## config.mk

```make
export PLATFORM = asap7
export DESIGN_NAME = rr_mux_arbiter_flat
export DESIGN_NICKNAME = d
export VERILOG_FILES = /design/src/rtl/rr_mux_arbiter_if.sv /design/src/rtl/rr_mux_arbiter.sv /design/src/flat_wrapper.sv
export SDC_FILE = /design/constraint.sdc
export NUM_CORES = 1
export LEC_CHECK = 0
export BUFFER_PORTS_ARGS = -buffer_cell BUFx2_ASAP7_75t_R
export CORE_MARGIN = 0.5
export CORE_UTILIZATION = 50
export CORNER = TC
export CTS_BUF_LIST = BUFx8_ASAP7_75t_R
export CTS_CLUSTER_DIAMETER = 50
export DETAILED_ROUTE_END_ITERATION = 8
export PLACE_DENSITY = 0.71
export SLEW_MARGIN = 10
export SYNTH_ARGS = -nofsm -noshare
export SYNTH_HDL_FRONTEND = slang
export SYNTH_SLANG_ARGS = --single-unit
```

## constraint.sdc

```tcl
# times in ps, capacitances in fF
create_clock -name clk -period 1263 [get_ports clk]
set_input_delay 126.3 -clock clk [delete_from_list [all_inputs] [get_ports clk]]
set_output_delay 126.3 -clock clk [all_outputs]
set_load 1 [all_outputs]
```

## src/rtl/rr_mux_arbiter_if.sv

```systemverilog
// rtl/rr_mux_arbiter_if.sv - request/grant/mux bundle shared by rr_mux_arbiter and its requesters
interface rr_mux_arbiter_if #(
   parameter int N    = 32,
   parameter int SELW = 5
);
   logic [N-1:0]    req;
   logic            done;
   logic [N-1:0]    data;
   logic [N-1:0]    grant;
   logic [SELW-1:0] sel;
   logic            busy;
   logic            out;
   logic            expired;

   modport master (
      output req, done, data,
      input  grant, sel, busy, out, expired
   );

   modport slave (
      input  req, done, data,
      output grant, sel, busy, out, expired
   );
endinterface

```

## src/rtl/rr_mux_arbiter.sv

```systemverilog
// rtl/rr_mux_arbiter.sv - round-robin arbiter driving a shared N:1 mux select with hold-time limit
module rr_mux_arbiter #(
   parameter int N        = 32,
   parameter int SELW     = 5,
   parameter int HOLD_MAX = 16
) (
   input  logic            clk,
   input  logic            rst,
   rr_mux_arbiter_if.slave bus
);
   typedef enum logic {ST_IDLE, ST_GRANT} state_t;

   // Counter value seen in the last permitted cycle; meaningless when HOLD_MAX is 0.
   localparam logic [15:0] HOLD_LAST = 16'(HOLD_MAX - 1);

   state_t          state_q, state_d;
   logic [N-1:0]    grant_q, grant_d;
   logic [SELW-1:0] sel_q, sel_d;
   logic [SELW-1:0] last_q, last_d;
   logic [15:0]     cnt_q, cnt_d;
   logic            out_q, out_d;
   logic            expired_q, expired_d;

   logic [SELW-1:0] scan_idx;
   logic [SELW-1:0] win_idx;
   logic            win_found;
   logic            rel_done;
   logic            rel_drop;
   logic            rel_time;

   // Scan starts one past the last owner so the last owner is considered last.
   always_comb begin
      win_found = 1'b0;
      win_idx   = '0;
      scan_idx  = '0;
      for (int k = 1; k <= N; k++) begin
         scan_idx = SELW'((int'(last_q) + k) % N);
         if (!win_found && bus.req[scan_idx]) begin
            win_found = 1'b1;
            win_idx   = scan_idx;
         end
      end
   end

   always_comb begin
      state_d   = state_q;
      grant_d   = grant_q;
      sel_d     = sel_q;
      last_d    = last_q;
      cnt_d     = cnt_q;
      out_d     = 1'b0;
      expired_d = 1'b0;
      rel_done  = bus.done;
      rel_drop  = !bus.req[sel_q];
      rel_time  = (HOLD_MAX != 0) && (cnt_q == HOLD_LAST);
      case (state_q)
         ST_IDLE: begin
            if (win_found) begin
               state_d = ST_GRANT;
               grant_d = N'(1) << win_idx;
               sel_d   = win_idx;
               cnt_d   = '0;
            end
         end
         ST_GRANT: begin
            if (rel_done || rel_drop || rel_time) begin
               state_d   = ST_IDLE;
               grant_d   = '0;
               last_d    = sel_q;
               expired_d = rel_time && !rel_done && !rel_drop;
            end else begin
               out_d = bus.data[sel_q];
               if (cnt_q != '1) begin
                  cnt_d = cnt_q + 16'd1;
               end
            end
         end
         default: begin
            state_d = ST_IDLE;
            grant_d = '0;
         end
      endcase
   end

   always_ff @(posedge clk or posedge rst) begin
      if (rst) begin
         state_q   <= ST_IDLE;
         grant_q   <= '0;
         sel_q     <= '0;
         last_q    <= SELW'(N - 1);
         cnt_q     <= '0;
         out_q     <= 1'b0;
         expired_q <= 1'b0;
      end else begin
         state_q   <= state_d;
         grant_q   <= grant_d;
         sel_q     <= sel_d;
         last_q    <= last_d;
         cnt_q     <= cnt_d;
         out_q     <= out_d;
         expired_q <= expired_d;
      end
   end

   assign bus.grant   = grant_q;
   assign bus.sel     = sel_q;
   assign bus.busy    = (state_q == ST_GRANT);
   assign bus.out     = out_q;
   assign bus.expired = expired_q;
endmodule
```

## src/flat_wrapper.sv

```systemverilog
// flat-port wrapper written by rule: the top's interface ports become plain ports
module rr_mux_arbiter_flat 
#(
   parameter int N        = 32,
   parameter int SELW     = 5,
   parameter int HOLD_MAX = 16
)
  (clk, rst, bus_req, bus_done, bus_data, bus_grant, bus_sel, bus_busy, bus_out, bus_expired);
  rr_mux_arbiter_if #(.N(N), .SELW(SELW)) bus_i ();
  input  logic clk;
  input  logic rst;
  input wire logic [$bits(bus_i.req)-1:0] bus_req;
  input wire logic [$bits(bus_i.done)-1:0] bus_done;
  input wire logic [$bits(bus_i.data)-1:0] bus_data;
  output wire logic [$bits(bus_i.grant)-1:0] bus_grant;
  output wire logic [$bits(bus_i.sel)-1:0] bus_sel;
  output wire logic [$bits(bus_i.busy)-1:0] bus_busy;
  output wire logic [$bits(bus_i.out)-1:0] bus_out;
  output wire logic [$bits(bus_i.expired)-1:0] bus_expired;
  assign bus_i.req = bus_req;
  assign bus_i.done = bus_done;
  assign bus_i.data = bus_data;
  assign bus_grant = bus_i.grant;
  assign bus_sel = bus_i.sel;
  assign bus_busy = bus_i.busy;
  assign bus_out = bus_i.out;
  assign bus_expired = bus_i.expired;
  rr_mux_arbiter #(.N(N), .SELW(SELW), .HOLD_MAX(HOLD_MAX)) u_core (.clk(clk), .rst(rst), .bus(bus_i));
endmodule
```

## asap7_excerpts/config.mk

```make
# Some lines of asap7/config.mk
# The design's config.mk overrides what is set with ?=.
export DONT_USE_CELLS          = *x1p*_ASAP7* *xp*_ASAP7*
export DONT_USE_CELLS          += SDF* ICG*
export IO_PLACER_H             ?= M4
export IO_PLACER_V             ?= M5
export MIN_ROUTING_LAYER       ?= M2
export MIN_CLK_ROUTING_LAYER   ?= M4
export MAX_ROUTING_LAYER       ?= M7
```

## asap7_excerpts/tech.lef

```lef
# Some lines of asap7/lef/asap7_tech_1x_201209.lef
LAYER M2
  TYPE ROUTING ;
  DIRECTION HORIZONTAL ;
  WIDTH 0.018 ;
  PITCH 0.045 0.036 ;
END M2
LAYER M3
  TYPE ROUTING ;
  DIRECTION VERTICAL ;
  PITCH 0.036 ;
  WIDTH 0.018 ;
END M3
LAYER M4
  TYPE ROUTING ;
  DIRECTION HORIZONTAL ;
  PITCH 0.048 ;
  WIDTH 0.024 ;
END M4
LAYER M5
  TYPE ROUTING ;
  DIRECTION VERTICAL ;
  PITCH 0.048 ;
  WIDTH 0.024 ;
END M5
LAYER M6
  TYPE ROUTING ;
  DIRECTION HORIZONTAL ;
  PITCH 0.064 ;
  WIDTH 0.032 ;
END M6
LAYER M7
  TYPE ROUTING ;
  DIRECTION VERTICAL ;
  PITCH 0.064 ;
  WIDTH 0.032 ;
  TYPE ROUTING ;
  DIRECTION VERTICAL ;
END M7
# Some lines of asap7/lef/asap7sc7p5t_28_R_1x_220121a.lef
SITE asap7sc7p5t
  CLASS CORE ;
  SIZE 0.054 BY 0.270 ;
END asap7sc7p5t
```

## asap7_excerpts/setRC.tcl

```tcl
# Some lines of asap7/setRC.tcl
# Resistance in kohm and capacitance in fF, per um of wire. Final timing uses extracted values instead.
set_layer_rc -layer M2 -resistance 4.62311E-02 -capacitance 1.84542E-01
set_layer_rc -layer M3 -resistance 3.63251E-02 -capacitance 1.53955E-01
set_layer_rc -layer M4 -resistance 2.03083E-02 -capacitance 1.89434E-01
set_layer_rc -layer M5 -resistance 1.93005E-02 -capacitance 1.71593E-01
set_layer_rc -layer M6 -resistance 1.18619E-02 -capacitance 1.76146E-01
set_layer_rc -layer M7 -resistance 1.25311E-02 -capacitance 1.47030E-01
set_wire_rc -signal -resistance 3.23151E-02 -capacitance 1.73323E-01
set_wire_rc -clock -resistance 5.13971E-02 -capacitance 1.44549E-01
```

## asap7_excerpts/cells.lib

```liberty
/* Parts of the Liberty data used for synthesis and timing (excerpt, values as in the source).
   Cells: for some kinds of gate, the type with the most instances after synthesis. It also covers
   part of the worst setup path after synthesis. Some of that path's arcs have their delay table, in
   full. Of an arc's conditions, only those that set its delay on the path are kept. Further tables
   are examples, with their first few index points only. Units and nominal conditions, the same in
   each file, are given once. Other cells, attributes and tables are omitted. */
/* asap7/lib/NLDM/asap7sc7p5t_INVBUF_RVT_TT_nldm_220122.lib.gz */
library (asap7sc7p5t_INVBUF_RVT_TT_nldm_211120) {
  delay_model : table_lookup;
  capacitive_load_unit (1,ff);
  leakage_power_unit : "1pW";
  time_unit : "1ps";
  voltage_unit : "1V";
  input_threshold_pct_fall : 50;
  input_threshold_pct_rise : 50;
  nom_temperature : 25;
  nom_voltage : 0.7;
  output_threshold_pct_fall : 50;
  output_threshold_pct_rise : 50;
  slew_lower_threshold_pct_fall : 10;
  slew_lower_threshold_pct_rise : 10;
  slew_upper_threshold_pct_fall : 90;
  slew_upper_threshold_pct_rise : 90;
  operating_conditions (PVT_0P7V_25C) {
    process : 1;
    temperature : 25;
    voltage : 0.7;
  }
  cell (INVx1_ASAP7_75t_R) {
    area : 0.04374;
    leakage_power () {
      value : 51.1588;
    }
    pin (Y) {
      direction : output;
      function : "!A";
      max_capacitance : 46.08;
    }
    pin (A) {
      direction : input;
      capacitance : 0.619928;
    }
  }
}
/* asap7/lib/NLDM/asap7sc7p5t_OA_RVT_TT_nldm_211120.lib.gz */
library (asap7sc7p5t_OA_RVT_TT_nldm_211120) {
  lu_table_template (delay_template_7x7_x1) {
    variable_1 : input_net_transition;
    variable_2 : total_output_net_capacitance;
  }
  power_lut_template (power_template_7x7_x1) {
    variable_1 : input_transition_time;
    variable_2 : total_output_net_capacitance;
  }
  cell (OA211x2_ASAP7_75t_R) {
    area : 0.11664;
    leakage_power () {
      value : 158.446;
    }
    pin (Y) {
      direction : output;
      function : "(A1 * B * C) + (A2 * B * C)";
      max_capacitance : 92.16;
      internal_power () {
        related_pin : "C";
        when : "(!A1 * A2 * B)";
        rise_power (power_template_7x7_x1) {
          index_1 ("5, 10");
          index_2 ("1.44, 2.88, 5.76");
          values ( \
            "0.182451, 0.188444, 0.196101", \
            "0.18054, 0.186668, 0.194851" \
          );
        }
      }
    }
    pin (A1) {
      direction : input;
      capacitance : 0.488092;
    }
    pin (A2) {
      direction : input;
      capacitance : 0.516908;
    }
    pin (B) {
      direction : input;
      capacitance : 0.393812;
    }
    pin (C) {
      direction : input;
      capacitance : 0.404454;
    }
  }
  cell (OAI22x1_ASAP7_75t_R) {
    area : 0.1458;
    pin (Y) {
      direction : output;
      function : "(!A1 * !A2) + (!B1 * !B2)";
      max_capacitance : 46.08;
      timing () {
        related_pin : "B1";
        timing_sense : negative_unate;
        timing_type : combinational;
        when : "(A1 * A2 * !B2)";
        cell_rise (delay_template_7x7_x1) {
          index_1 ("5, 10, 20, 40, 80, 160, 320");
          index_2 ("0.72, 1.44, 2.88, 5.76, 11.52, 23.04, 46.08");
          values ( \
            "12.1589, 14.997, 20.6218, 31.7974, 54.1219, 98.6756, 187.822", \
            "13.4976, 16.3431, 21.9972, 33.1611, 55.5217, 100.104, 189.222", \
            "16.0716, 18.9829, 24.6691, 35.9012, 58.2005, 102.816, 191.979", \
            "20.0724, 23.5159, 29.8229, 41.0828, 63.6485, 108.322, 197.21", \
            "25.8012, 30.104, 37.6969, 51.0261, 74.3839, 118.89, 208.129", \
            "33.9399, 39.559, 49.408, 65.8228, 93.3456, 140.7, 230.165", \
            "45.9407, 53.0924, 65.8847, 86.9499, 121.151, 178.092, 272.694" \
          );
        }
      }
    }
    pin (A1) {
      direction : input;
      capacitance : 1.07027;
    }
    pin (A2) {
      direction : input;
      capacitance : 1.2082;
    }
    pin (B1) {
      direction : input;
      capacitance : 0.978748;
    }
    pin (B2) {
      direction : input;
      capacitance : 1.12179;
    }
  }
}
/* asap7/lib/NLDM/asap7sc7p5t_SEQ_RVT_TT_nldm_220123.lib */
library (asap7sc7p5t_SEQ_RVT_TT_nldm_220123) {
  lu_table_template (delay_template_7x7) {
    variable_1 : input_net_transition;
    variable_2 : total_output_net_capacitance;
  }
  cell (DFFASRHQNx1_ASAP7_75t_R) {
    area : 0.37908;
    pin (QN) {
      direction : output;
      function : "IQN";
      max_capacitance : 46.08;
      timing () {
        related_pin : "CLK";
        timing_sense : non_unate;
        timing_type : rising_edge;
        cell_fall (delay_template_7x7) {
          index_1 ("5, 10, 20, 40, 80, 160, 320");
          index_2 ("0.72, 1.44, 2.88, 5.76, 11.52, 23.04, 46.08");
          values ( \
            "52.3163, 58.133, 67.2161, 80.6453, 102.26, 141.037, 216.121", \
            "54.0278, 59.8579, 68.9454, 82.3745, 103.994, 142.767, 217.848", \
            "57.3852, 63.2169, 72.3062, 85.7377, 107.359, 146.133, 221.215", \
            "63.0432, 68.8819, 77.9739, 91.4094, 113.046, 151.79, 226.828", \
            "71.2421, 77.1001, 86.1947, 99.6339, 121.274, 160.028, 235.072", \
            "82.509, 88.3227, 97.4044, 110.844, 132.466, 171.227, 246.26", \
            "97.6352, 103.419, 112.47, 125.896, 147.549, 186.348, 261.403" \
          );
        }
      }
    }
    pin (CLK) {
      direction : input;
      capacitance : 0.462899;
    }
    pin (D) {
      direction : input;
      capacitance : 0.561679;
    }
    pin (RESETN) {
      direction : input;
      capacitance : 0.73979;
    }
    pin (SETN) {
      direction : input;
      capacitance : 1.07945;
    }
    ff (IQN,IQNN) {
      clear : "!SETN";
      clocked_on : "CLK";
      next_state : "!D";
      preset : "!RESETN";
    }
  }
}
/* asap7/lib/NLDM/asap7sc7p5t_SIMPLE_RVT_TT_nldm_211120.lib.gz */
library (asap7sc7p5t_SIMPLE_RVT_TT_nldm_211120) {
  power_lut_template (power_template_7x7_x1) {
    variable_1 : input_transition_time;
    variable_2 : total_output_net_capacitance;
  }
  cell (NAND2x1_ASAP7_75t_R) {
    area : 0.08748;
    leakage_power () {
      value : 91.2355;
    }
    pin (Y) {
      direction : output;
      function : "(!A) + (!B)";
      max_capacitance : 46.08;
      internal_power () {
        related_pin : "B";
        rise_power (power_template_7x7_x1) {
          index_1 ("5, 10, 20");
          index_2 ("0.72, 1.44");
          values ( \
            "0.193895, 0.201608", \
            "0.186267, 0.19231", \
            "0.178721, 0.183319" \
          );
        }
      }
    }
    pin (A) {
      direction : input;
      capacitance : 0.990183;
    }
    pin (B) {
      direction : input;
      capacitance : 0.990331;
    }
  }
  cell (OR3x1_ASAP7_75t_R) {
    area : 0.08748;
    leakage_power () {
      value : 98.7865;
    }
    pin (Y) {
      direction : output;
      function : "(A) + (B) + (C)";
      max_capacitance : 46.08;
    }
    pin (A) {
      direction : input;
      capacitance : 0.591509;
    }
    pin (B) {
      direction : input;
      capacitance : 0.553062;
    }
    pin (C) {
      direction : input;
      capacitance : 0.553348;
    }
  }
}
```

# Use of the excerpt's cells after synthesis
# synth_cells_by_type
cell	count	total_area_um2
NAND2x1	122	10.673
INVx1	108	4.724
OA211x2	96	11.197
OR3x1	87	7.611
DFFASRHQNx1	61	23.124
OAI22x1	22	3.208
other types (41)	678	74.839
all cells	1174	135.375

# Slew, load and delay along the worst setup path after synthesis
# No wires, ideal clock.
# synth_launch
path_type	register to register
launch_clock_arrival_ps	0.0
# synth_path_arcs
cell	arc	edge_in_out	input_slew_ps	load_cap_fF	arc_delay_ps
DFFASRHQNx1	CLK -> QN	rise -> fall	0.0	1.83	58.9
BUFx6f	A -> Y	fall -> fall	30.6	9.44	29.2
BUFx12f	A -> Y	fall -> fall	15.9	8.65	21.4
BUFx2	A -> Y	fall -> fall	10.5	5.01	27.3
OA211x2	A1 -> Y	fall -> fall	21.2	1.09	34.6
OR4x1	D -> Y	fall -> fall	14.4	3.29	50.7
NAND3x2	C -> Y	fall -> rise	31.3	3.51	28.5
AOI211x1	A2 -> Y	rise -> fall	32.1	2.94	36.5
AND5x2	A -> Y	fall -> fall	49.9	5.69	42.4
AND2x4	A -> Y	fall -> fall	24.9	3.75	27.3
BUFx4f	A -> Y	fall -> fall	11.4	6.17	23.2
AND4x1	D -> Y	fall -> fall	15.0	1.11	21.0
OR4x1	B -> Y	fall -> fall	11.9	1.90	42.0
OR3x1	A -> Y	fall -> fall	22.3	1.65	34.7
OA21x2	A1 -> Y	fall -> fall	18.3	0.57	25.1
OR4x1	D -> Y	fall -> fall	8.5	3.52	50.5
OR2x2	A -> Y	fall -> fall	32.8	1.20	29.7
BUFx6f	A -> Y	fall -> fall	10.8	4.89	19.6
OAI22x1	B1 -> Y	fall -> rise	10.3	0.56	12.9
# synth_capture
t_arrival_ps	615.4
required_ps	1235.9
slack_ps	620.5

==> results.yml <==
synth:
  ys_top_cells_by_count: "NAND2x1 (122), INVx1 (108), OA211x2 (96), OR3x1 (87), OA21x2 (76)"
  ys.flop_type: "DFFASRHQNx1"
  ys_seq_elements: 61
  synth-compound-area-share: 0.369
  synthesis.area_um2: 135
  yosys_warnings: 1
  synth_cell_types: 47
  syn_inst: 1174
  syn_avg_cell_area_um2: 0.115
  synth.area.top_cells: "DFFASRHQNx1 (17%), OA211x2 (8.3%), NAND2x1 (7.9%)"
  synth_comb_area_leader: "compound AO/OA/AOI/OAI gates"
  yosysMostFrequentCell: "NAND2x1"
  synth_top_area_frac: 0.171
  ys_seq_area_frac: 0.171
  yosys.area.top_type: "DFFASRHQNx1"
  async_flop_share: 1.00
  synth_simple_gate_area_frac: 0.334
  synth-adder-area-share: 0
  synth_xor_area_frac: 0.0415
worst_setup_path:
  cp-start-kind: "register"
  endpoint_kind: "register"
  worstPathMaxFanout: 37
  r2r_start: "u_core.last_q[2]"
  startpoint: "u_core.last_q[2]"
  critPathRequiredTime_ps: 1291
  critPathKind: "reg -> reg"
  worst_ep_arrival_time_ps: 1004
final_layout:
  syn2layout_area_growth_pct: 7.43
  nets: 1352
  diodes: 0
  multi_input_area_um2: 101
  fillCellCount: 1518
  regArea_um2: 23.1
  layout-drive-gt1-share: 0.371
clock_tree:
  cts_setup_buffers: 0
  cts.htree.levels: 3
  clk_path_buf_depth: 2
  ctsResizeCount: 0
  root_buffer: "BUFx8"
  cts_buffers: 9
  cts.sinks: 61
  clk_pin_slew_ps: 15
  cts_hold_buf: 0
  cts_tree: "built"
  insertion_delay_ps: 53
routing:
  first_pass_iters: 4
  vias: 12400
  via_per_inst: 8.77
  drt_wl_total_mm: 3.78
  wire_per_inst_um: 2.68
  antenna_left: 0
  drt_drc_violations_left: 0
  drtIter0Drc: 366
die:
  fp.dieH_um: 17.5
  initial_utilization: 0.511
  pin_count: 107
  fp.dieW_um: 17.5
  core-area_um2: 265
  dieArea_um2: 305
  num_rows: 60
worst_hold_path:
  hp-start: "u_core.bus.grant[16]"
  hp-class: "reg -> reg"
global_route:
  grt_max_degree: 62
  grt_pass1_wl_mm: 5.63
  grt_util_all_layers: 0.146
  gr-total-overflow: 0
  grt_pass1_vias: 10400
timing:
  rsz0062_at_grt: "false"
  fin_crit_ps: 976
  maxSlewViolCount: 0
  finClkSkew_ps: 3.19
  finalCritPeriodShare: 0.773
  clock.fmax_ghz: 1.02
  relSlewSlack: 0.176
  fin_tns_setup_ps: 0
  hold_viol_final: 0
  tightest_slew_ps: 264
  setup_viol: 0
job:
  drv_cap: 0
placed_design:
  portBuffers: 106
  gp_congestion: 0.637
  hpwl_mm: 3.03
run_status:
  status: "completed"
logic make-up after synthesis:
group,count (synthesis)
compound gates,418
simple gates,475
xor+xnor,35
flops,61
other cells,1
buf+inv,184
final cells by class:
cell class                      instances  area share
Clock buffer                            9      0.0108
Clock inverter                          7     0.00351
Inverter                              109      0.0330
Multi-Input combinational cell        928       0.693
Sequential cell                        61       0.159
Tap cell                              120      0.0241
Tie cell                               61      0.0183
Timing Repair Buffer                  115      0.0585
worst paths after layout:
check	slack, ps	depth (start not counted)	to
max	287	12	u_core.bus.grant[11]
min	57	1	u_core.bus.grant[16]
max reg2reg	287	12	u_core.bus.grant[11]
min reg2reg	57	1	u_core.bus.grant[16]
max in group asynchronous	1042	3	u_core.last_q[1]
min in group asynchronous	123	3	u_core.bus.grant[5]
per-stage QoR:
| step | hold slack [ps] | util | setup WS, ps | cell area, um^2 | instances |
|---|---|---|---|---|---|
| 6_report | 57.0 | 0.549 | 287 | 145 | 1410 |
| 5_1_grt | 57.9 | 0.549 | 271 | 145 | 1410 |
| 4_1_cts | 57.6 | 0.549 | 320 | 145 | 1410 |
| 3_5_place_dp | 57.9 | 0.541 | 324 | 143 | 1394 |
| 3_3_place_gp | 57.5 | 0.541 | 340 | 143 | 1394 |
| 2_1_floorplan | 55.1 | - | 620 | 138 | 1234 |
sequential cells by signal (all words and copies together), names as in the netlist:
name	cells
u_core.bus.busy	1
u_core.bus.expired	1
u_core.bus.grant	32
u_core.bus.out	1
u_core.bus.sel	5
u_core.cnt_q	16
u_core.last_q	5
routing by layer:
layer / GRT usage / wire [um]
M7: 0 / 0
M6: 0 / 0
M5: 0.0251 / 100
M4: 0.0442 / 512
M3: 0.294 / 1860
M2: 0.345 / 1300
cells in the final DEF, fill, tap and decap left out, types with 7 or more instances in the layout:
| master | netlist | final |
|---|---|---|
| AO32x1 | 32 | 32 |
| INVx1 | 108 | 108 |
| NAND2x1 | 122 | 122 |
| TIEHIx1 | 1 | 61 |
| BUFx3 | 10 | 9 |
| AND3x1 | 35 | 35 |
| BUFx8 | 0 | 9 |
| NOR3x1 | 20 | 20 |
| AO21x1 | 64 | 64 |
| OR2x2 | 24 | 24 |
| AND5x1 | 15 | 15 |
| BUFx2 | 52 | 106 |
| XNOR2x2 | 31 | 31 |
| AOI211x1 | 13 | 13 |
| AO31x2 | 7 | 7 |
| OR4x1 | 18 | 18 |
| OA211x2 | 96 | 96 |
| DFFASRHQNx1 | 61 | 61 |
| AOI21x1 | 10 | 10 |
| AND2x2 | 72 | 72 |
| OA33x2 | 22 | 22 |
| AND4x1 | 34 | 34 |
| OA21x2 | 76 | 76 |
| OAI22x1 | 22 | 22 |
| OR3x1 | 87 | 87 |
| OAI21x1 | 46 | 46 |
| AOI22x1 | 7 | 7 |
| NOR2x1 | 37 | 37 |
critical path, stage by stage (launching register included):
cell and delay, ps:
DFFASRHQNx1 99, BUFx3 71, OAI21x1 52, NAND2x1 80, OA211x2 44, NOR3x1 30, NOR3x1 45, AND4x1 112
AND3x1 109, NAND2x1 27, OAI21x1 85, NAND2x1 116, OAI22x1 37
Power is left out: the tool's default activity adds up to more than one toggle a clock period on the data nets, which glitch-free logic cannot reach.
